Note: the PDK is modified. The flow below ran on IHP SG13G2 with a modified .lib file, in which the cells' delays, pin capacitances and power were randomly rescaled. The results are therefore not those of the original IHP SG13G2. The other PDK files (.lef, .gds, wire RC) are unchanged.

## src/rtl/mult_booth_if.sv

```systemverilog
// Operand/result bundle between the control unit and the Booth multiplier.
// The master issues start with its operands; the slave (the multiplier) returns status and product.
interface mult_booth_if #(
  parameter int WIDTH = 32
);
  logic             start;
  logic [WIDTH-1:0] a;
  logic [WIDTH-1:0] b;
  logic             busy;
  logic             done;
  logic [WIDTH-1:0] hi;
  logic [WIDTH-1:0] lo;

  modport master (
    output start, a, b,
    input  busy, done, hi, lo
  );

  modport slave (
    input  start, a, b,
    output busy, done, hi, lo
  );
endinterface

```

## src/rtl/mult_booth.sv

```systemverilog
// Sequential radix-2 Booth signed multiplier feeding the HI/LO registers for MULT.
// One Booth step per clock; the product appears in hi/lo WIDTH cycles after start is taken.
module mult_booth #(
  parameter int WIDTH = 32
) (
  input  logic         clk,
  input  logic         reset,
  mult_booth_if.slave  bus
);

  localparam int CW = (WIDTH > 1) ? $clog2(WIDTH) : 1;

  typedef enum logic [1:0] {
    S_IDLE,
    S_RUN,
    S_DONE
  } state_t;

  state_t state, state_next;

  // One extra accumulator bit keeps ACC-M exact even for the most negative operands.
  logic signed [WIDTH:0]     m;
  logic signed [WIDTH:0]     acc;
  logic        [WIDTH-1:0]   q;
  logic                      q_m1;
  logic        [CW-1:0]      count;
  logic        [WIDTH-1:0]   hi_q;
  logic        [WIDTH-1:0]   lo_q;

  logic signed [WIDTH:0]     acc_sum;
  logic signed [2*WIDTH+1:0] step_vec;
  logic signed [WIDTH:0]     acc_shift;
  logic        [WIDTH-1:0]   q_shift;
  logic                      q_m1_shift;
  logic                      last_step;

  assign last_step = (count == CW'(WIDTH - 1));

  // Booth recoding of the current multiplier bit pair, then the arithmetic shift.
  always_comb begin
    // NOTE: every variable gets a default before any branch so no latch is inferred.
    acc_sum = acc;
    unique case ({q[0], q_m1})
      2'b01:   acc_sum = acc + m;
      2'b10:   acc_sum = acc - m;
      default: acc_sum = acc;
    endcase
    step_vec   = {acc_sum, q, q_m1};
    step_vec   = step_vec >>> 1;
    acc_shift  = step_vec[2*WIDTH+1 -: WIDTH+1];
    q_shift    = step_vec[WIDTH:1];
    q_m1_shift = step_vec[0];
  end

  always_ff @(posedge clk or posedge reset) begin
    // NOTE: sequential state uses non-blocking assignments so all registers update together.
    if (reset) state <= S_IDLE;
    else       state <= state_next;
  end

  always_comb begin
    state_next = state;
    unique case (state)
      S_IDLE:  if (bus.start) state_next = S_RUN;
      S_RUN:   if (last_step) state_next = S_DONE;
      S_DONE:  state_next = S_IDLE;
      default: state_next = S_IDLE;
    endcase
  end

  always_ff @(posedge clk or posedge reset) begin
    if (reset) begin
      m     <= '0;
      acc   <= '0;
      q     <= '0;
      q_m1  <= 1'b0;
      count <= '0;
      hi_q  <= '0;
      lo_q  <= '0;
    end else begin
      unique case (state)
        S_IDLE: begin
          if (bus.start) begin
            m     <= {bus.a[WIDTH-1], bus.a};
            acc   <= '0;
            q     <= bus.b;
            q_m1  <= 1'b0;
            count <= '0;
          end
        end
        S_RUN: begin
          acc   <= acc_shift;
          q     <= q_shift;
          q_m1  <= q_m1_shift;
          count <= count + CW'(1);
          // hi/lo are only written here, so intermediate partial products never leak out.
          if (last_step) begin
            hi_q <= acc_shift[WIDTH-1:0];
            lo_q <= q_shift;
          end
        end
        default: ;
      endcase
    end
  end

  // Status is decoded purely from the state register: no input-to-output path.
  assign bus.busy = (state != S_IDLE);
  assign bus.done = (state == S_DONE);
  assign bus.hi   = hi_q;
  assign bus.lo   = lo_q;

endmodule

```

## src/flat_wrapper.sv

```systemverilog
// flat-port wrapper written by rule: the top's interface ports become plain ports
module mult_booth_flat 
#(
  parameter int WIDTH = 32
)
  (clk, reset, bus_start, bus_a, bus_b, bus_busy, bus_done, bus_hi, bus_lo);
  mult_booth_if #(.WIDTH(WIDTH)) bus_i ();
  input  logic clk;
  input  logic reset;
  input wire logic [$bits(bus_i.start)-1:0] bus_start;
  input wire logic [$bits(bus_i.a)-1:0] bus_a;
  input wire logic [$bits(bus_i.b)-1:0] bus_b;
  output wire logic [$bits(bus_i.busy)-1:0] bus_busy;
  output wire logic [$bits(bus_i.done)-1:0] bus_done;
  output wire logic [$bits(bus_i.hi)-1:0] bus_hi;
  output wire logic [$bits(bus_i.lo)-1:0] bus_lo;
  assign bus_i.start = bus_start;
  assign bus_i.a = bus_a;
  assign bus_i.b = bus_b;
  assign bus_busy = bus_i.busy;
  assign bus_done = bus_i.done;
  assign bus_hi = bus_i.hi;
  assign bus_lo = bus_i.lo;
  mult_booth #(.WIDTH(WIDTH)) u_core (.clk(clk), .reset(reset), .bus(bus_i));
endmodule
```

## config.mk

```make
export PLATFORM = ihp-sg13g2
export DESIGN_NAME = mult_booth_flat
export DESIGN_NICKNAME = d
export VERILOG_FILES = /design/src/rtl/mult_booth_if.sv /design/src/rtl/mult_booth.sv /design/src/flat_wrapper.sv
export SDC_FILE = /design/constraint.sdc
export NUM_CORES = 1
export LEC_CHECK = 0
export BUFFER_PORTS_ARGS = -buffer_cell sg13g2_buf_2
export CAP_MARGIN = 10
export CORE_AREA = 20 20 249 252
export DETAILED_ROUTE_END_ITERATION = 10
export DIE_AREA = 0 0 269 272
export LIB_FILES = /design/modified/sg13g2_stdcell_typ_1p20V_25C.lib
export PLACE_DENSITY_LB_ADDON = 0.2
export SYNTH_ARGS = -nofsm -noshare
export SYNTH_HDL_FRONTEND = slang
export SYNTH_SLANG_ARGS = --single-unit
```

## constraint.sdc

```tcl
create_clock -name clk -period 2.35 [get_ports clk]
set_input_delay 0.1175 -clock clk [delete_from_list [all_inputs] [get_ports clk]]
set_output_delay 0.1175 -clock clk [all_outputs]
set_load 0.02 [all_outputs]
```

## ihp-sg13g2_excerpts/config.mk

```make
# From ihp-sg13g2/config.mk (excerpt)
# A value set with ?= is a default, which the design's own settings replace.
export DONT_USE_CELLS += \
sg13g2_lgcp_1 \
sg13g2_sighold \
sg13g2_slgcp_1 \
sg13g2_dfrbp_2
export IO_PLACER_V ?= Metal2
export IO_PLACER_H ?= Metal3
export CORE_MARGIN ?= 17.5
export PLACE_DENSITY ?= 0.65
export MIN_ROUTING_LAYER    ?= Metal2
export MAX_ROUTING_LAYER    ?= Metal5
```

## ihp-sg13g2_excerpts/tech.lef

```lef
# From ihp-sg13g2/lef/sg13g2_tech.lef (excerpt)
LAYER Metal1
  TYPE ROUTING ;
  DIRECTION HORIZONTAL ;
  PITCH 0.42 ;
  WIDTH 0.16 ;
END Metal1
LAYER Metal2
  TYPE ROUTING ;
  DIRECTION VERTICAL ;
  PITCH 0.48 ;
  WIDTH 0.20 ;
END Metal2
LAYER Metal3
  TYPE ROUTING ;
  DIRECTION HORIZONTAL ;
  PITCH 0.42 ;
  WIDTH 0.20 ;
END Metal3
LAYER Metal4
  TYPE ROUTING ;
  DIRECTION VERTICAL ;
  PITCH 0.48 ;
  WIDTH 0.20 ;
END Metal4
LAYER Metal5
  TYPE ROUTING ;
  DIRECTION HORIZONTAL ;
  PITCH 0.42 ;
  WIDTH 0.20 ;
END Metal5
# From ihp-sg13g2/lef/sg13g2_stdcell.lef (excerpt)
SITE CoreSite
  CLASS CORE ;
  SIZE 0.48 BY 3.78 ;
END CoreSite
```

## ihp-sg13g2_excerpts/setRC.tcl

```tcl
# From ihp-sg13g2/setRC.tcl (excerpt)
# Resistance in kohm and capacitance in pF, per um of wire. Final timing uses extracted values instead.
set_layer_rc -layer Metal2 -resistance 2.53519E-03 -capacitance 1.69121E-04
set_layer_rc -layer Metal3 -resistance 1.54329E-03 -capacitance 1.82832E-04
set_layer_rc -layer Metal4 -resistance 6.31424E-04 -capacitance 1.66454E-04
set_layer_rc -layer Metal5 -resistance 6.84051E-04 -capacitance 8.57431E-05
set_wire_rc -signal -resistance 2.07259E-03 -capacitance 1.73072E-04
set_wire_rc -clock -resistance 2.48603E-03 -capacitance 1.44812E-04
```

## ihp-sg13g2_excerpts/modified/cells.lib

```liberty
/* Modified .lib (not the original IHP SG13G2 values) */
/* An excerpt, not the whole library; the values are the modified ones that the flow read. It holds,
   for a selection of cell families, the type with the most instances after synthesis (run 1). Some
   cells of the worst setup path after synthesis (run 1) are included. Delay tables are given for
   some arcs of that path, cut to the rows and columns near its slews and loads. Where several
   tables fit an arc's edges, the slowest sets its delay; tables that set no delay on this path are
   left out. Further tables are examples, with their first few index points only. Other cells,
   attributes and tables are omitted. */
/* /design/modified/sg13g2_stdcell_typ_1p20V_25C.lib (modified) */
library (sg13g2_stdcell_typ_1p20V_25C) {
  delay_model : table_lookup;
  capacitive_load_unit (1,pf);
  leakage_power_unit : "1pW";
  time_unit : "1ns";
  voltage_unit : "1V";
  nom_voltage : 1.2;
  power_lut_template (POWER_7x7ds1) {
    variable_1 : input_transition_time;
    variable_2 : total_output_net_capacitance;
  }
  lu_table_template (TIMING_DELAY_7x7ds1) {
    variable_1 : input_net_transition;
    variable_2 : total_output_net_capacitance;
  }
  power_lut_template (passive_POWER_7x1ds1) {
    variable_1 : input_transition_time;
  }
  cell (sg13g2_a21oi_1) {
    area : 9.072;
    cell_leakage_power : 83.5682;
    pin (Y) {
      direction : "output";
      function : "!((A1*A2)+B1)";
    }
    pin (A1) {
      direction : "input";
      capacitance : 0.00195905;
      rise_capacitance : 0.00194085;
      fall_capacitance : 0.00197725;
    }
    pin (A2) {
      direction : "input";
      capacitance : 0.00198217;
      rise_capacitance : 0.00201228;
      fall_capacitance : 0.00195205;
    }
    pin (B1) {
      direction : "input";
      capacitance : 0.00187089;
      rise_capacitance : 0.00191672;
      fall_capacitance : 0.00182506;
    }
  }
  cell (sg13g2_a221oi_1) {
    area : 14.5152;
    pin (Y) {
      direction : "output";
      function : "!((A1*A2)+(B1*B2)+C1)";
      timing () {
        related_pin : "A2";
        timing_sense : negative_unate;
        timing_type : combinational;
        when : "(A1 * !B1 * !B2 * !C1)";
        cell_fall (TIMING_DELAY_7x7ds1) {
          index_1 ("0.0186, 0.0966");
          index_2 ("0.001, 0.0234");
          values ( \
            "0.042506, 0.119593", \
            "0.0680629, 0.148349" \
          );
        }
      }
    }
    pin (A1) {
      direction : "input";
      capacitance : 0.00192826;
      rise_capacitance : 0.00191181;
      fall_capacitance : 0.0019447;
    }
    pin (A2) {
      direction : "input";
      capacitance : 0.00195161;
      rise_capacitance : 0.00198299;
      fall_capacitance : 0.00192022;
    }
    pin (B1) {
      direction : "input";
      capacitance : 0.00190094;
      rise_capacitance : 0.00189554;
      fall_capacitance : 0.00190635;
    }
    pin (B2) {
      direction : "input";
      capacitance : 0.00196338;
      rise_capacitance : 0.00200541;
      fall_capacitance : 0.00192136;
    }
    pin (C1) {
      direction : "input";
      capacitance : 0.00185634;
      rise_capacitance : 0.00190669;
      fall_capacitance : 0.00180598;
    }
  }
  cell (sg13g2_and2_1) {
    area : 9.072;
    cell_leakage_power : 88.0704;
    pin (X) {
      direction : "output";
      function : "(A*B)";
    }
    pin (A) {
      direction : "input";
      capacitance : 0.00216118;
      rise_capacitance : 0.00216271;
      fall_capacitance : 0.00215963;
    }
    pin (B) {
      direction : "input";
      capacitance : 0.0021557;
      rise_capacitance : 0.00220107;
      fall_capacitance : 0.00211033;
    }
  }
  cell (sg13g2_and3_1) {
    area : 12.7008;
    pin (X) {
      direction : "output";
      function : "(A*B*C)";
      timing () {
        related_pin : "A";
        timing_sense : positive_unate;
        timing_type : combinational;
        cell_fall (TIMING_DELAY_7x7ds1) {
          index_1 ("0.0186, 0.0966");
          index_2 ("0.001, 0.0234");
          values ( \
            "0.034992, 0.0680688", \
            "0.0551269, 0.0890573" \
          );
        }
      }
    }
    pin (A) {
      direction : "input";
      capacitance : 0.00215536;
      rise_capacitance : 0.00214931;
      fall_capacitance : 0.00216141;
    }
    pin (B) {
      direction : "input";
      capacitance : 0.00213725;
      rise_capacitance : 0.00217305;
      fall_capacitance : 0.00210145;
    }
    pin (C) {
      direction : "input";
      capacitance : 0.00214411;
      rise_capacitance : 0.00219012;
      fall_capacitance : 0.0020981;
    }
  }
  cell (sg13g2_buf_1) {
    area : 7.2576;
    cell_leakage_power : 78.3251;
    pin (X) {
      direction : "output";
      function : "A";
    }
    pin (A) {
      direction : "input";
      capacitance : 0.00215022;
      rise_capacitance : 0.00217809;
      fall_capacitance : 0.00212235;
    }
  }
  cell (sg13g2_buf_4) {
    area : 14.5152;
    pin (X) {
      direction : "output";
      function : "A";
      timing () {
        related_pin : "A";
        timing_sense : positive_unate;
        timing_type : combinational;
        cell_fall (TIMING_DELAY_7x7ds1) {
          index_1 ("0.0186, 0.0966");
          index_2 ("0.001, 0.0936, 0.156");
          values ( \
            "0.0512046, 0.10385, 0.132888", \
            "0.081873, 0.135345, 0.164512" \
          );
        }
      }
    }
    pin (A) {
      direction : "input";
      capacitance : 0.00351704;
      rise_capacitance : 0.00366624;
      fall_capacitance : 0.00336785;
    }
  }
  cell (sg13g2_dfrbpq_1) {
    area : 48.9888;
    cell_leakage_power : 260.363;
    pin (Q) {
      direction : "output";
      function : "IQ";
      timing () {
        related_pin : "CLK";
        timing_sense : non_unate;
        timing_type : rising_edge;
        cell_fall (TIMING_DELAY_7x7ds1) {
          index_1 ("0.0186, 0.0966");
          index_2 ("0.001, 0.0234");
          values ( \
            "0.106457, 0.144291", \
            "0.132407, 0.170329" \
          );
        }
      }
    }
    pin (CLK) {
      direction : "input";
      capacitance : 0.00199417;
      rise_capacitance : 0.00213793;
      fall_capacitance : 0.00182645;
      internal_power () {
        rise_power (passive_POWER_7x1ds1) {
          index_1 ("0.0186, 0.0966, 0.174");
          values ( \
            "0.0101631, 0.00980766, 0.00983195" \
          );
        }
      }
    }
    pin (D) {
      direction : "input";
      capacitance : 0.00102213;
      rise_capacitance : 0.00101486;
      fall_capacitance : 0.0010294;
    }
    pin (RESET_B) {
      direction : "input";
      capacitance : 0.0036624;
      rise_capacitance : 0.00366954;
      fall_capacitance : 0.00365643;
    }
    ff (IQ,IQN) {
      clear : "RESET_B'";
      clocked_on : "CLK";
      next_state : "D";
    }
  }
  cell (sg13g2_inv_1) {
    area : 5.4432;
    cell_leakage_power : 42.8422;
    pin (Y) {
      direction : "output";
      function : "!(A)";
      timing () {
        related_pin : "A";
        timing_sense : negative_unate;
        timing_type : combinational;
        cell_rise (TIMING_DELAY_7x7ds1) {
          index_1 ("0.0186, 0.0966, 0.174");
          index_2 ("0.001, 0.0234");
          values ( \
            "0.0199478, 0.08235", \
            "0.0386384, 0.123558", \
            "0.0479755, 0.156199" \
          );
        }
      }
    }
    pin (A) {
      direction : "input";
      capacitance : 0.00215059;
      rise_capacitance : 0.0021894;
      fall_capacitance : 0.00211178;
    }
  }
  cell (sg13g2_mux2_1) {
    area : 18.144;
    cell_leakage_power : 182.291;
    pin (X) {
      direction : "output";
      function : "(!S*A0)+(S*A1)";
      timing () {
        related_pin : "A0";
        timing_sense : positive_unate;
        timing_type : combinational;
        cell_rise (TIMING_DELAY_7x7ds1) {
          index_1 ("0.0186, 0.0966, 0.174");
          index_2 ("0.001, 0.0234, 0.039");
          values ( \
            "0.0552114, 0.104564, 0.135585", \
            "0.0800298, 0.129615, 0.160704", \
            "0.0969185, 0.147128, 0.178316" \
          );
        }
      }
      internal_power () {
        related_pin : "S";
        rise_power (POWER_7x7ds1) {
          index_1 ("0.0186, 0.0966");
          index_2 ("0.001, 0.0234, 0.039");
          values ( \
            "0.00789679, 0.00822791, 0.00825184", \
            "0.00781732, 0.00813166, 0.00818246" \
          );
        }
      }
    }
    pin (A0) {
      direction : "input";
      capacitance : 0.00189077;
      rise_capacitance : 0.00191965;
      fall_capacitance : 0.00186189;
    }
    pin (A1) {
      direction : "input";
      capacitance : 0.00196153;
      rise_capacitance : 0.00199029;
      fall_capacitance : 0.00193278;
    }
    pin (S) {
      direction : "input";
      capacitance : 0.00343421;
      rise_capacitance : 0.00346568;
      fall_capacitance : 0.00340274;
    }
  }
  cell (sg13g2_nand2_1) {
    area : 7.2576;
    cell_leakage_power : 43.0602;
    pin (Y) {
      direction : "output";
      function : "!(A*B)";
    }
    pin (A) {
      direction : "input";
      capacitance : 0.00259734;
      rise_capacitance : 0.00263488;
      fall_capacitance : 0.0025598;
    }
    pin (B) {
      direction : "input";
      capacitance : 0.00268031;
      rise_capacitance : 0.00278643;
      fall_capacitance : 0.00257418;
    }
  }
  cell (sg13g2_nand2b_1) {
    area : 9.072;
    pin (Y) {
      direction : "output";
      function : "!(!A_N*B)";
      timing () {
        related_pin : "B";
        timing_sense : negative_unate;
        timing_type : combinational;
        cell_fall (TIMING_DELAY_7x7ds1) {
          index_1 ("0.0966, 0.174");
          index_2 ("0.001, 0.0234");
          values ( \
            "0.0519937, 0.142771", \
            "0.064112, 0.169006" \
          );
        }
      }
    }
    pin (A_N) {
      direction : "input";
      capacitance : 0.00201796;
      rise_capacitance : 0.00204489;
      fall_capacitance : 0.00199103;
    }
    pin (B) {
      direction : "input";
      capacitance : 0.00272283;
      rise_capacitance : 0.00282934;
      fall_capacitance : 0.00261634;
    }
  }
  cell (sg13g2_nor2_1) {
    area : 7.2576;
    cell_leakage_power : 72.9727;
    pin (Y) {
      direction : "output";
      function : "!(A+B)";
    }
    pin (A) {
      direction : "input";
      capacitance : 0.00228051;
      rise_capacitance : 0.00225914;
      fall_capacitance : 0.00230189;
    }
    pin (B) {
      direction : "input";
      capacitance : 0.00218929;
      rise_capacitance : 0.00224458;
      fall_capacitance : 0.00213401;
    }
  }
  cell (sg13g2_nor3_1) {
    area : 9.072;
    pin (Y) {
      direction : "output";
      function : "!(A+B+C)";
      timing () {
        related_pin : "A";
        timing_sense : negative_unate;
        timing_type : combinational;
        cell_rise (TIMING_DELAY_7x7ds1) {
          index_1 ("0.0186, 0.0966");
          index_2 ("0.001, 0.0234");
          values ( \
            "0.0698576, 0.250798", \
            "0.0931294, 0.275715" \
          );
        }
      }
    }
    pin (A) {
      direction : "input";
      capacitance : 0.00225823;
      rise_capacitance : 0.0022276;
      fall_capacitance : 0.00228886;
    }
    pin (B) {
      direction : "input";
      capacitance : 0.00226669;
      rise_capacitance : 0.00225949;
      fall_capacitance : 0.00227391;
    }
    pin (C) {
      direction : "input";
      capacitance : 0.00217407;
      rise_capacitance : 0.00223214;
      fall_capacitance : 0.002116;
    }
  }
  cell (sg13g2_o21ai_1) {
    area : 9.072;
    cell_leakage_power : 92.4472;
    pin (Y) {
      direction : "output";
      function : "!((A1+A2)*B1)";
      timing () {
        related_pin : "A2";
        timing_sense : negative_unate;
        timing_type : combinational;
        cell_rise (TIMING_DELAY_7x7ds1) {
          index_1 ("0.0186, 0.0966, 0.174");
          index_2 ("0.001, 0.0234, 0.039");
          values ( \
            "0.0538051, 0.199055, 0.297837", \
            "0.0808656, 0.231833, 0.330939", \
            "0.0998586, 0.263851, 0.36336" \
          );
        }
      }
      internal_power () {
        related_pin : "B1";
        rise_power (POWER_7x7ds1) {
          index_1 ("0.0186, 0.0966");
          index_2 ("0.001, 0.0234, 0.039");
          values ( \
            "0.00124282, 0.0016197, 0.00161411", \
            "0.00113027, 0.00144649, 0.00147509" \
          );
        }
      }
    }
    pin (A1) {
      direction : "input";
      capacitance : 0.00266352;
      rise_capacitance : 0.0027367;
      fall_capacitance : 0.00259035;
    }
    pin (A2) {
      direction : "input";
      capacitance : 0.00263907;
      rise_capacitance : 0.00278676;
      fall_capacitance : 0.00249139;
    }
    pin (B1) {
      direction : "input";
      capacitance : 0.00253561;
      rise_capacitance : 0.0026067;
      fall_capacitance : 0.00246452;
    }
  }
  cell (sg13g2_or2_1) {
    area : 9.072;
    cell_leakage_power : 95.3628;
    pin (X) {
      direction : "output";
      function : "(A+B)";
    }
    pin (A) {
      direction : "input";
      capacitance : 0.00244406;
      rise_capacitance : 0.00243471;
      fall_capacitance : 0.00245341;
    }
    pin (B) {
      direction : "input";
      capacitance : 0.00227415;
      rise_capacitance : 0.00232547;
      fall_capacitance : 0.00222282;
    }
  }
  cell (sg13g2_or4_1) {
    area : 14.5152;
    pin (X) {
      direction : "output";
      function : "(A+B+C+D)";
      timing () {
        related_pin : "C";
        timing_sense : positive_unate;
        timing_type : combinational;
        cell_fall (TIMING_DELAY_7x7ds1) {
          index_1 ("0.0186, 0.0966, 0.174");
          index_2 ("0.001, 0.0234, 0.039");
          values ( \
            "0.149614, 0.227589, 0.265205", \
            "0.172679, 0.251229, 0.288691", \
            "0.191908, 0.271227, 0.308735" \
          );
        }
      }
    }
    pin (A) {
      direction : "input";
      capacitance : 0.00256197;
      rise_capacitance : 0.00257501;
      fall_capacitance : 0.00254893;
    }
    pin (B) {
      direction : "input";
      capacitance : 0.00247218;
      rise_capacitance : 0.00250693;
      fall_capacitance : 0.00243744;
    }
    pin (C) {
      direction : "input";
      capacitance : 0.00243975;
      rise_capacitance : 0.00249022;
      fall_capacitance : 0.00238929;
    }
    pin (D) {
      direction : "input";
      capacitance : 0.00235847;
      rise_capacitance : 0.0024617;
      fall_capacitance : 0.00225523;
    }
  }
  cell (sg13g2_xnor2_1) {
    area : 14.5152;
    cell_leakage_power : 128.546;
    pin (Y) {
      direction : "output";
      function : "!(A^B)";
      timing () {
        related_pin : "A";
        timing_sense : non_unate;
        timing_type : combinational;
        cell_rise (TIMING_DELAY_7x7ds1) {
          index_1 ("0.0186, 0.0966");
          index_2 ("0.001, 0.0234");
          values ( \
            "0.0353575, 0.12117", \
            "0.0532596, 0.142079" \
          );
        }
      }
    }
    pin (A) {
      direction : "input";
      capacitance : 0.00511583;
      rise_capacitance : 0.00514603;
      fall_capacitance : 0.00508563;
    }
    pin (B) {
      direction : "input";
      capacitance : 0.00463036;
      rise_capacitance : 0.00464975;
      fall_capacitance : 0.00461098;
    }
  }
}
```

# results with the modified .lib
-- Word level (Yosys, flattened, before mapping)
Index checks and enable logic that the tools add are counted.
- multiplexer cells: 12
- add/sub/neg operators: 3
- equality and inequality tests: 7
- reductions and logical operators: 7
- operators by type and width (operator ; number):
    case mux 33 bit (2 select lines) ; 2
    case mux 32 bit (2 select lines) ; 1
    adder 33 x 32 -> 33 bit ; 1
    two-way mux 33 bit ; 1
    subtractor 33 x 32 -> 33 bit ; 1
    two-way mux 32 bit ; 1
    case mux 5 bit (2 select lines) ; 1
    AND reduction 2 bit ; 4
    adder 5 x 1 -> 5 bit (second input constant) ; 1
    == test 5 bit (second input constant) ; 1
    two-way mux 5 bit ; 1
    == test 2 x 1 -> 1 bit (second input constant) ; 2
    == test 2 bit (second input constant) ; 2
    two-way mux 2 bit ; 2
    case mux 2 bit (2 select lines) ; 1
    nonzero test 2 bit ; 2
    zero test 2 bit ; 1
    != test 2 x 1 -> 1 bit (second input constant) ; 1
    != test 2 bit (second input constant) ; 1
    case mux 1 bit (2 select lines) ; 1
    two-way mux 1 bit ; 1
- logic and storage cells: 37
- bits in registers: 169
- output and inout bits: 66
- input port bits: 67

-- Depth between registers and ports, before layout
Gate-level depths: netlist (run 1).
- depth after elaboration: 3
- depth in mapped cells: 22

-- Worst setup path after synthesis (run 1)
No wires, ideal clock.
- kind: reg2reg
- start: register u_core.m[1]
- end: register u_core.hi_q[31] (netlist: u_core.bus.hi[31])
- library setup time: 0.081 ns
- path buffers: 6
- path slack: 0.213 ns
- arrival time: 2.057 ns
- period minus slack after synthesis: 2.137 ns
- stages on the path, launching flop included: 23
- cells stage by stage: dfrbpq_1 > buf_8 > nor4_2 > buf_4 > nand4_1 > buf_4 > or3_1 > buf_1 > nor4_1 > or4_1 > a221oi_1 > nor3_1 > nand2b_1 > o21ai_1 > a21oi_2 > or4_1 > buf_4 > and3_1 > buf_4 > o21ai_1 > nand4_1 > or4_1 > nand3_1
- cells in the longest elaborated chain, start to end: 2
- elaborated cells on any way between the ends: 3
- RTL lines (item ; line ; source):
    start, declared ; mult_booth.sv:22 ; logic signed [WIDTH:0] m;
    start signal, assigned ; mult_booth.sv:84 ; m <= {bus.a[WIDTH-1], bus.a};
    subtractor 33 x 32 -> 33 bit or adder 33 x 32 -> 33 bit (tied branches) ; mult_booth.sv:45, mult_booth.sv:44 ;
    case mux 33 bit (2 select lines) (*) ; mult_booth.sv:43 ; unique case ({q[0], q_m1})
    end signal, assigned ; mult_booth.sv:98 ; hi_q <= acc_shift[WIDTH-1:0];
    end, declared ; mult_booth.sv:27 ; logic [WIDTH-1:0] hi_q;
Every way passes the cells marked *; elsewhere a longest branch is shown, timed or not.
A chain may end at the register's enable or synchronous reset.

-- Final worst setup path (run 1)
- start: register u_core.m[3]
- end: register u_core.hi_q[31] (netlist: u_core.bus.hi[31])
Same word-level chain as after synthesis.

-- Use of the excerpt's cells after synthesis (run 1)
- instances and area (cell ; number ; area of all instances (um^2)):
    dfrbpq_1 ; 168 ; 8230.1
    nand2_1 ; 152 ; 1103.2
    o21ai_1 ; 142 ; 1288.2
    buf_1 ; 115 ; 834.6
    nor2_1 ; 98 ; 711.2
    a21oi_1 ; 92 ; 834.6
    xnor2_1 ; 72 ; 1045.1
    mux2_1 ; 69 ; 1251.9
    inv_1 ; 53 ; 288.5
    and2_1 ; 52 ; 471.7
    nor3_1 ; 47 ; 426.4
    a221oi_1 ; 27 ; 391.9
    nand2b_1 ; 17 ; 154.2
    or2_1 ; 15 ; 136.1
    and3_1 ; 13 ; 165.1
    or4_1 ; 10 ; 145.2
    buf_4 ; 5 ; 72.6
    types not in the excerpt (19) ; 221 ; 2586.1
    all cells ; 1368 ; 20136.8

-- Cell delays on the worst setup path before layout (run 1)
No wires, ideal clock.
- kind: reg2reg
- clock arrival at the launching flip-flop: 0.0000 ns
- arc by arc (cell ; pins ; edges ; input slew (ns) ; fanout ; load (pF) ; arc delay (ns) ; output arrival (ns)):
    dfrbpq_1 ; CLK -> Q ; rise -> fall ; 0.0000 ; 1 ; 0.0080 ; 0.1121 ; 0.1121
    buf_8 ; A -> X ; fall -> fall ; 0.0238 ; 7 ; 0.0183 ; 0.0588 ; 0.1708
    nor4_2 ; B -> Y ; fall -> rise ; 0.0186 ; 1 ; 0.0037 ; 0.1114 ; 0.2822
    buf_4 ; A -> X ; rise -> rise ; 0.0855 ; 9 ; 0.0221 ; 0.1018 ; 0.3840
    nand4_1 ; C -> Y ; rise -> fall ; 0.0341 ; 1 ; 0.0034 ; 0.0877 ; 0.4717
    buf_4 ; A -> X ; fall -> fall ; 0.0683 ; 8 ; 0.0207 ; 0.0821 ; 0.5538
    or3_1 ; A -> X ; fall -> fall ; 0.0264 ; 1 ; 0.0021 ; 0.1255 ; 0.6793
    buf_1 ; A -> X ; fall -> fall ; 0.0287 ; 5 ; 0.0115 ; 0.0679 ; 0.7472
    nor4_1 ; D -> Y ; fall -> rise ; 0.0370 ; 1 ; 0.0025 ; 0.0866 ; 0.8338
    or4_1 ; B -> X ; rise -> rise ; 0.0987 ; 2 ; 0.0040 ; 0.1063 ; 0.9401
    a221oi_1 ; A2 -> Y ; rise -> fall ; 0.0280 ; 3 ; 0.0069 ; 0.0660 ; 1.0062
    nor3_1 ; A -> Y ; fall -> rise ; 0.0742 ; 2 ; 0.0054 ; 0.1225 ; 1.1287
    nand2b_1 ; B -> Y ; rise -> fall ; 0.0993 ; 1 ; 0.0025 ; 0.0585 ; 1.1872
    o21ai_1 ; A2 -> Y ; fall -> rise ; 0.0323 ; 4 ; 0.0104 ; 0.1201 ; 1.3073
    a21oi_2 ; B1 -> Y ; rise -> fall ; 0.1277 ; 2 ; 0.0049 ; 0.0395 ; 1.3468
    or4_1 ; B -> X ; fall -> fall ; 0.0350 ; 1 ; 0.0034 ; 0.1765 ; 1.5232
    buf_4 ; A -> X ; fall -> fall ; 0.0389 ; 5 ; 0.0121 ; 0.0655 ; 1.5888
    and3_1 ; A -> X ; fall -> fall ; 0.0206 ; 1 ; 0.0034 ; 0.0390 ; 1.6278
    buf_4 ; A -> X ; fall -> fall ; 0.0139 ; 4 ; 0.0096 ; 0.0542 ; 1.6820
    o21ai_1 ; A2 -> Y ; fall -> rise ; 0.0184 ; 1 ; 0.0028 ; 0.0656 ; 1.7476
    nand4_1 ; C -> Y ; rise -> fall ; 0.0604 ; 2 ; 0.0048 ; 0.1048 ; 1.8524
    or4_1 ; C -> X ; fall -> fall ; 0.0810 ; 1 ; 0.0026 ; 0.1737 ; 2.0262
    nand3_1 ; B -> Y ; fall -> rise ; 0.0369 ; 1 ; 0.0010 ; 0.0306 ; 2.0568
- arrival time: 2.0568 ns
- data required time: 2.2694 ns
- path slack: 0.2126 ns

# results with the modified .lib
==> summary.txt, run 1 <==
Outcome
  – Status: finished, violations left
  – Failing checks: max-fanout violations

Global route
  – Vias in the first global route: between 10,000 and 15,000
  – Initial antenna violation count: 0
  – Largest net degree at the start of global routing: 17
  – Grt ovf: 0
  – Global-route wire length before repair: around 70,000 um
  – GRT Resource Usage Total: around 8.0%

Final layout
  – # diodes: 0
  – Fin nets: 1,725
  – Synth-to-Final Area Change: 20.4%
  – Share of cells above drive strength 1: between 10% and 20%
  – Layout Cells excl Fill: 1,664
  – Core Util, Final: 46.8%

Setup path
  – CP Cell Sequence: or4_1 > nor4_2 > buf_4 > nand3_1 > a22oi_1 > o21ai_1 > a221oi_1 > nand2_1 > nand2b_1 > o21ai_1 > buf_2 > a21oi_2 > or3_1 > a21o_1 > o21ai_1 > nand4_1 > or4_1 > nand3_1
  – Crit start category: register
  – Most Frequent Cell on Critical Path: o21ai_1
  – Family with the most delay on the worst path: simple AND/OR/NAND/NOR gates
  – CP endpoint kind: register
  – Worst Path Required: around 2.6 ns
  – CP max FO: 8
  – Critical path type: reg -> reg
  – WP buf/inv: 2
  – CP max stage delay: about 0.24 ns
  – Data arrival, critical path: 2.39 ns
  – CP max stage cell: or4_1

Drt
  – DR iter-0 viols: 536
  – WL/cell: roughly 27 um
  – Routed Antenna Nets: 0
  – Routed wire length: 44,400 um
  – Residual DRC count: 0
  – First-pass DRT Iterations: 5
  – Routed via count: between 10,000 and 15,000
  – Via density: between 6 and 7

Placed design
  – Routability Congestion: approximately 0.54
  – Port bufs: about 130
  – Post-DP HPWL: 34,400 um
  – Placed instance count: 1,537

Die
  – Core area: 0.0518 mm2
  – Die X: 269 um
  – Std-Cell Rows: 60
  – Die footprint: roughly 0.073 mm2
  – Starting Density: about two fifths
  – Die height: 272 um
  – Tap cells: 0
  – Num ports: about 130

Clock network
  – Skew-Pair Late Insertion Delay: 0.30 ns
  – Longest Clk Path Bufs: 3
  – Inserted Clock Buffers: 49
  – # clock sinks: ~170
  – Worst-path clk slew: 0.02 ns
  – Clock root cell: buf_8
  – H-tree depth: 5
  – CTS tree: done

Synth
  – Mux contribution to synthesized area: about 7%
  – Main combinational cell family by area after synthesis: simple AND/OR/NAND/NOR gates
  – Yosys reg bits: between 150 and 200
  – Syn. warnings: 1
  – Fraction of the mapped netlist area in simple logic gates: 23.2%
  – Compound-Gate Fraction of Synth Area: approximately 16%
  – Sequential share of the synthesized area: roughly 41%
  – XOR/XNOR share of the synthesized area: between 6 and 7%
  – Mean Syn Cell Area: between 10 and 15 um2
  – Cells after Synth: approximately 1,400
  – Syn Nets: between 1,000 and 1,500
  – Cell area after synthesis: about 0.020 mm2
  – Yosys cell types: 36

Timing
  – Final worst-path cycle share: 92.9%
  – Maximum clock rate: around 460 MHz
  – Min cycle time layout: about 2.2 ns
  – Slew HR: between 80% and 90%
  – WHS: approximately 0.07 ns
  – Max-fanout violation count: 1
  – Final hold viol count: 0
  – Fin. max-slew vios: 0
  – Final setup violation count: 0
  – Worst Skew: approximately 0.018 ns
  – Measured slew at the worst slew-check pin: around 0.45 ns

Worst hold path
  – Hold Path Class: in -> reg

Run
  – # Max-Cap Violations: 0
-- cells by family after synthesis --
logic type             count (synthesis)
multiplexers                          73
AO/OA/AOI/OAI                        327
buffers and inverters                180
XOR/XNOR                              87
AND/OR/NAND/NOR                      533
flip-flops                           168
-- cells in the mapped netlist (all sizes together) --
master	count	area, um2
xnor2	72	1050
or2	15	136
and4	5	72.6
nor4	16	207
nor2b	30	272
a22oi	33	358
o21ai	142	1290
mux2	69	1250
nand4	15	163
xor2	15	218
nand3	44	399
a21o	32	406
buf	127	985
and3	14	178
inv	53	288
nor3	49	459
nand3b	4	50.8
or3	10	127
or4	10	145
nand2	153	1110
a221oi	27	392
and2	52	472
nor2	99	722
nand2b	17	154
mux4	4	152
dfrbpq	168	8230
a21oi	93	849
-- worst min-delay path, stage by stage --
cell	delay [ns]
buf_2	0.05
a21oi_1	0.09
o21ai_1	0.06
-- path summary, 6_finish.rpt --
path	from	end	slack, ns	cells past startpoint
setup / recovery	u_core.m[3]	u_core.bus.hi[31]	0.17	18
hold / removal	bus_b[0]	u_core.q[0]	0.07	3
setup reg to reg	u_core.m[3]	u_core.bus.hi[31]	0.17	18
hold reg to reg	u_core.bus.hi[28]	u_core.bus.hi[28]	0.20	2
max in group asynchronous	reset	u_core.bus.hi[6]	1.62	6
min in group asynchronous	reset	u_core.q[7]	0.11	2
-- per-stage QoR --
step | TNS (ns) | area [um2] | setup slack (ns)
detailed placement | 0 | 21600 | 0.0609
finish | 0 | 24300 | 0.166
global route | -0.00877 | 24300 | -0.00362
floorplan | 0 | 20100 | 0.187
CTS | 0 | 24100 | 0.0468
global placement | 0 | 21600 | 0.0632
-- routing by layer --
layer	GRT usage (%)	up-vias	wire length (um)
Metal1	-	5438	-
Metal2	19.5	4647	22800
Metal3	13.1	222	20500
Metal4	0.0714	2	1120
Metal5	0	-	13
-- flip-flops by register name (all words and copies together) (netlist names) --
signal         cells
u_core.bus.hi     32
u_core.state       2
u_core.q_m1        1
u_core.q          32
u_core.count       5
u_core.acc        32
u_core.m          32
u_core.bus.lo     32
-- cells in the final DEF (no fill, tap or decap), types with 2 or more instances in the layout --
master         instances
a21oi_1               92
or2_1                 15
buf_16                16
nor4_1                11
buf_8                 33
and4_1                 5
a221oi_1              27
dfrbpq_1             168
or3_1                 10
nand4_1               15
o21ai_1              142
or4_1                 10
nor2b_2                2
mux4_1                 4
a22oi_1               33
nor3_2                 3
and3_1                13
nor3_1                46
nor2_1                98
nor2b_1               28
nand3_1               44
dlygate4sd3_1         63
buf_1                164
nand3b_1               4
buf_2                146
a21o_1                32
xnor2_1               72
inv_1                 53
nor4_2                 5
xor2_1                15
and2_1                52
mux2_1                69
nand2b_1              17
nand2_1              152
-- timing repair --
action / in CTS / in global routing
gates resized for setup: 0 / 13
setup endpoints to repair: 0 / 10
setup buffers: 0 / 7
endpoints found under the hold margin: 63 / 0
hold buffers: 63 / 0
-- area by class of cell --
type                       count  area [um2]
inverter                      53         288
sequential                   168        8230
fill                        3103       27600
clock buffer                  57        1560
timing repair buffer         366        3500
multi-input combinational   1020       10700
Power of run 1 is not shown: default switching activity piles up to over one toggle a cycle in this logic, so the estimate is an artifact.
==> inputs of run 2 (changes only) <==
BUFFER_PORTS_ARGS = not set   (was -buffer_cell sg13g2_buf_2)
CAP_MARGIN = not set   (was 10)
DONT_BUFFER_PORTS = 1   (was not set)
# results with the modified .lib
==> summary.txt, run 2 (synthesized netlist as in run 1, its figures left out) <==
Clock network
  – # clock sinks: about 170
  – Longest Clk Path Bufs: 3
  – Skew-Pair Late Insertion Delay: around 0.29 ns
  – Worst-path clk slew: roughly 0.020 ns
  – H-tree depth: 5
  – CTS tree: done
  – Clock root cell: buf_8
  – Inserted Clock Buffers: between 40 and 50

Global route
  – Global-route wire length before repair: between 60,000 and 70,000 um
  – GRT Resource Usage Total: under 10%
  – Initial antenna violation count: 0
  – Vias in the first global route: 10,131
  – Grt ovf: 0
  – Largest net degree at the start of global routing: 17

Setup path
  – CP endpoint kind: register
  – CP max stage cell: nor4_2
  – CP max stage delay: 0.18 ns
  – Crit start category: register
  – Data arrival, critical path: 2.41 ns
  – CP Cell Sequence: nor4_2 > nand4_1 > buf_4 > buf_1 > or4_1 > a221oi_1 > a22oi_1 > buf_1 > nand2b_1 > a221oi_1 > buf_1 > a21o_1 > a21o_1 > o21ai_1 > buf_1 > and3_1 > a21oi_1 > o21ai_1 > nand2_2 > mux4_1 > nand3_1
  – Critical path type: reg -> reg
  – Most Frequent Cell on Critical Path: buf_1
  – CP max FO: 5
  – Worst Reg-to-Reg Cells: 21
  – Worst Path Required: between 2 and 3 ns

Drt
  – Routed Antenna Nets: 0
  – WL/cell: a little under 30 um
  – Metal4 WL: between 1000 and 1500 um
  – DR iter-0 viols: 435
  – Routed wire length: roughly 44,000 um
  – WL Metal2: about 23,000 um
  – Residual DRC count: 0
  – First-pass DRT Iterations: 5
  – Routed via count: 10,008
  – Routed length on Metal3: just over 20,000 um
  – Via density: about 6.5

Final layout
  – Fin nets: 1,598
  – Most frequent cells in the layout: buf_1 (170), dfrbpq_1 (168), nand2_1 (151), o21ai_1 (142), nor2_1 (98)
  – Commonest non-fill, non-tap cell in the layout: buf_1
  – Synth-to-Final Area Change: 14.6%
  – # diodes: 0
  – Layout Cells excl Fill: 1,537
  – Share of cells above drive strength 1: approximately 4.8%

Die
  – Tap cells: 0
  – Die X: between 200 and 300 um
  – Core area: approximately 0.052 mm2
  – Starting Density: about two fifths
  – Die height: about 270 um
  – Num ports: roughly 130
  – Die footprint: between 0.07 and 0.08 mm2
  – Std-Cell Rows: 60

Timing
  – Final worst-path cycle share: about 94%
  – Max-fanout violation count: 1
  – Maximum clock rate: about 450 MHz
  – Worst Skew: about 0.008 ns
  – Setup_tns: 0 ns
  – Final worst slack: between 0.1 and 0.15 ns
  – Final hold viol count: 0
  – Min cycle time layout: between 2 and 2.5 ns
  – Fin. max-slew vios: 0
  – Final setup violation count: 0
  – Measured slew at the worst slew-check pin: 0.410 ns
  – Slew HR: between 80% and 90%

Placed design
  – Setup WS pre-CTS: -0.0205 ns
  – Port bufs: 0
  – Placed instance count: approximately 1,400
  – Post-DP HPWL: between 30,000 and 40,000 um
  – Routability Congestion: 0.532

Run
  – # Max-Cap Violations: 0

Worst hold path
  – Hold Path Class: in -> reg
  – Hold path cells: 3

Outcome
  – Failing checks: max-fanout violations
  – Status: finished, violations left
[run 2: path summary, 6_finish.rpt]
path | slack, ns | to | startpoint
max | 0.14 | u_core.bus.hi[21] | u_core.m[3]
max in group asynchronous | 1.70 | u_core.bus.hi[15] | reset
min in group asynchronous | 0.06 | u_core.q[9] | reset
min reg2reg | 0.20 | u_core.q[26] | u_core.q[26]
max reg2reg | 0.14 | u_core.bus.hi[21] | u_core.m[3]
min | 0.02 | u_core.count[0] | bus_start
[run 2: stage by stage]
stage	instance area [um2]	utilization (%)	hold WS (ns)
floorplan	20100	-	0.188
global placement	20400	39.3	0.196
detailed placement	20400	39.3	0.200
CTS	23000	44.3	0.000517
global route	23100	44.5	0.0175
finish	23100	44.5	0.0219
[run 2: metal layers]
metal / vias to the layer above / part of all wire (%) / global-route usage [%]
Metal1: 5186 / - / -
Metal2: 4595 / 51 / 19.1
Metal3: 225 / 46 / 13.2
Metal4: 2 / 2.6 / 0.0416
Metal5: - / 0.0045 / 0
[run 2: worst max-delay path, delay by kind of cell, from the launching register on]
kind	cells	cell delay [ns]
mux	1	0.15
compound gates	8	0.75
buf+inv	5	0.38
flops	1	0.15
simple gates	7	0.71
[run 2: what timing repair did]
action | 4_1_cts | 5_1_grt
hold buffers | 64 | 0
endpoints found under the hold margin | 64 | 0
resized for setup | 0 | 7
endpoints found under the setup margin | 2 | 21
setup buffers | 0 | 9
pin swaps | 1 | 9
[run 2: area by class of cell]
class	count	area, um2
Clock buffer	57	1560
Timing Repair Buffer	239	2340
Multi-Input combinational cell	1020	10600
Fill cell	3139	28700
Sequential cell	168	8230
Inverter	53	288
Power of run 2 is left out for the same reason.
==> inputs of run 3 (changes only) <==
MAX_ROUTING_LAYER = Metal4   (was not set)
# results with the modified .lib
==> summary.txt, run 3 (synthesized netlist as in run 1, its figures left out) <==
Setup path
  – Family with the most delay on the worst path: simple AND/OR/NAND/NOR gates
  – Worst Path Required: between 2 and 3 ns
  – Data arrival, critical path: between 2 and 2.5 ns
  – CP max FO: 6
  – Worst Reg-to-Reg Cells: 20
  – CP Cell Sequence: nor4_2 > nand4_1 > buf_4 > buf_1 > or4_1 > a221oi_1 > a22oi_1 > buf_1 > nand2_1 > nand4_1 > a21o_1 > a21o_1 > o21ai_1 > buf_1 > and3_1 > a21oi_1 > o21ai_1 > nand2_2 > mux4_1 > nand3_1
  – WP buf/inv: 4
  – CP Depth: 20
  – Most Frequent Cell on Critical Path: buf_1
  – CP max stage cell: nor4_2
  – CP endpoint kind: register
  – CP max stage delay: about 0.19 ns
  – Crit start category: register
  – Critical path type: reg -> reg

Timing
  – Min cycle time layout: 2.21 ns
  – Max-fanout violation count: 1
  – Worst Skew: between 0.006 and 0.007 ns
  – Slew HR: a little over 80%
  – Final worst-path cycle share: about 94%
  – Measured slew at the worst slew-check pin: about 0.42 ns
  – Final hold viol count: 0
  – Fin. max-slew vios: 0
  – Maximum clock rate: 452 MHz
  – Final setup violation count: 0

Outcome
  – Status: finished, violations left
  – Failing checks: max-fanout violations

Die
  – Num ports: 133
  – Die footprint: approximately 0.073 mm2
  – Starting Density: ~40%
  – Die X: between 200 and 300 um
  – Std-Cell Rows: 60
  – Tap cells: 0
  – Core area: about 0.052 mm2
  – Die height: between 200 and 300 um

Global route
  – Initial antenna violation count: 0
  – Grt ovf: 0
  – Largest net degree at the start of global routing: 17
  – Vias in the first global route: between 10,000 and 15,000
  – GRT Resource Usage Total: about 11%
  – Global-route wire length before repair: between 60,000 and 70,000 um

Final layout
  – Synth-to-Final Area Change: 14.6%
  – Commonest non-fill, non-tap cell in the layout: buf_1
  – # diodes: 0
  – Post-route cell area: around 0.023 mm2
  – Fin nets: 1,599
  – Most frequent cells in the layout: buf_1 (172), dfrbpq_1 (168), nand2_1 (151), o21ai_1 (142), nor2_1 (98)
  – Share of cells above drive strength 1: under 10%

Placed design
  – Post-DP HPWL: between 30,000 and 40,000 um
  – Port bufs: 0
  – Placed inst area: around 0.020 mm2
  – Routability Congestion: 0.663

Drt
  – DR iter-0 viols: about 420
  – WL/cell: ~29 um
  – Via density: between 6 and 7
  – Routed wire length: 44,300 um
  – Routed via count: ~10,000
  – First-pass DRT Iterations: 5
  – Routed Antenna Nets: 0
  – Residual DRC count: 0

Worst hold path
  – Hold path cells: 3
  – Hold Path Class: in -> reg

Clock network
  – Clock root cell: buf_8
  – Skew-Pair Late Insertion Delay: between 0.2 and 0.3 ns
  – Longest Clk Path Bufs: 3
  – Worst-path clk slew: 0.02 ns
  – # clock sinks: between 150 and 200
  – Inserted Clock Buffers: 49
  – CTS tree: done
  – H-tree depth: 5

Run
  – # Max-Cap Violations: 0
## run 3: metal layers
| metal | up-vias | routed length (um) | GRT usage (%) |
|---|---|---|---|
| Metal1 | 5188 | - | - |
| Metal2 | 4619 | 22800 | 19.1 |
| Metal3 | 197 | 20500 | 13.2 |
| Metal4 | 0 | 1020 | 0.0416 |
| Metal5 | - | 0 | - |
## run 3: worst paths after layout
| kind | start | end | slack, ns |
|---|---|---|---|
| setup / recovery | u_core.m[2] | u_core.bus.hi[21] | 0.14 |
| max in group asynchronous | reset | u_core.bus.hi[15] | 1.69 |
| setup reg to reg | u_core.m[2] | u_core.bus.hi[21] | 0.14 |
| hold / removal | bus_start | u_core.count[0] | 0.02 |
| min in group asynchronous | reset | u_core.q[9] | 0.06 |
| hold reg to reg | u_core.q[26] | u_core.q[26] | 0.20 |
## run 3: repair_timing
action                                  in CTS  in global routing
hold endpoints to repair                    64                  0
hold buffers                                64                  0
pin swaps                                    1                 11
resized for setup                            0                  6
setup buffers                                0                 10
endpoints found under the setup margin       2                 21
## run 3: per-stage QoR
step	hold slack (ns)	cells	utilization (%)	setup TNS (ns)	worst slack, ns
6_report	0.0241	1538	44.5	0	0.140
4_1_cts	0.000517	1528	44.3	0	0.000280
5_1_grt	0.0174	1538	44.5	-0.214	-0.0554
2_1_floorplan	0.188	1368	-	0	0.187
3_3_place_gp	0.196	1407	39.3	0	0.0790
3_5_place_dp	0.200	1407	39.3	-0.0303	-0.0205
## run 3: cell type report
type / count / area (um2)
inverter: 53 / 288
clock buffer: 57 / 1560
timing repair buffer: 240 / 2350
multi-input combinational: 1020 / 10600
fill: 3138 / 28700
sequential: 168 / 8230
## run 3: worst min-delay path: cells and delay by family
family	cells	cell delay, ns
and+or+nand+nor	2	0.10
AOI/OAI and AO/OA	1	0.06
Power of run 3 is left out for the same reason.
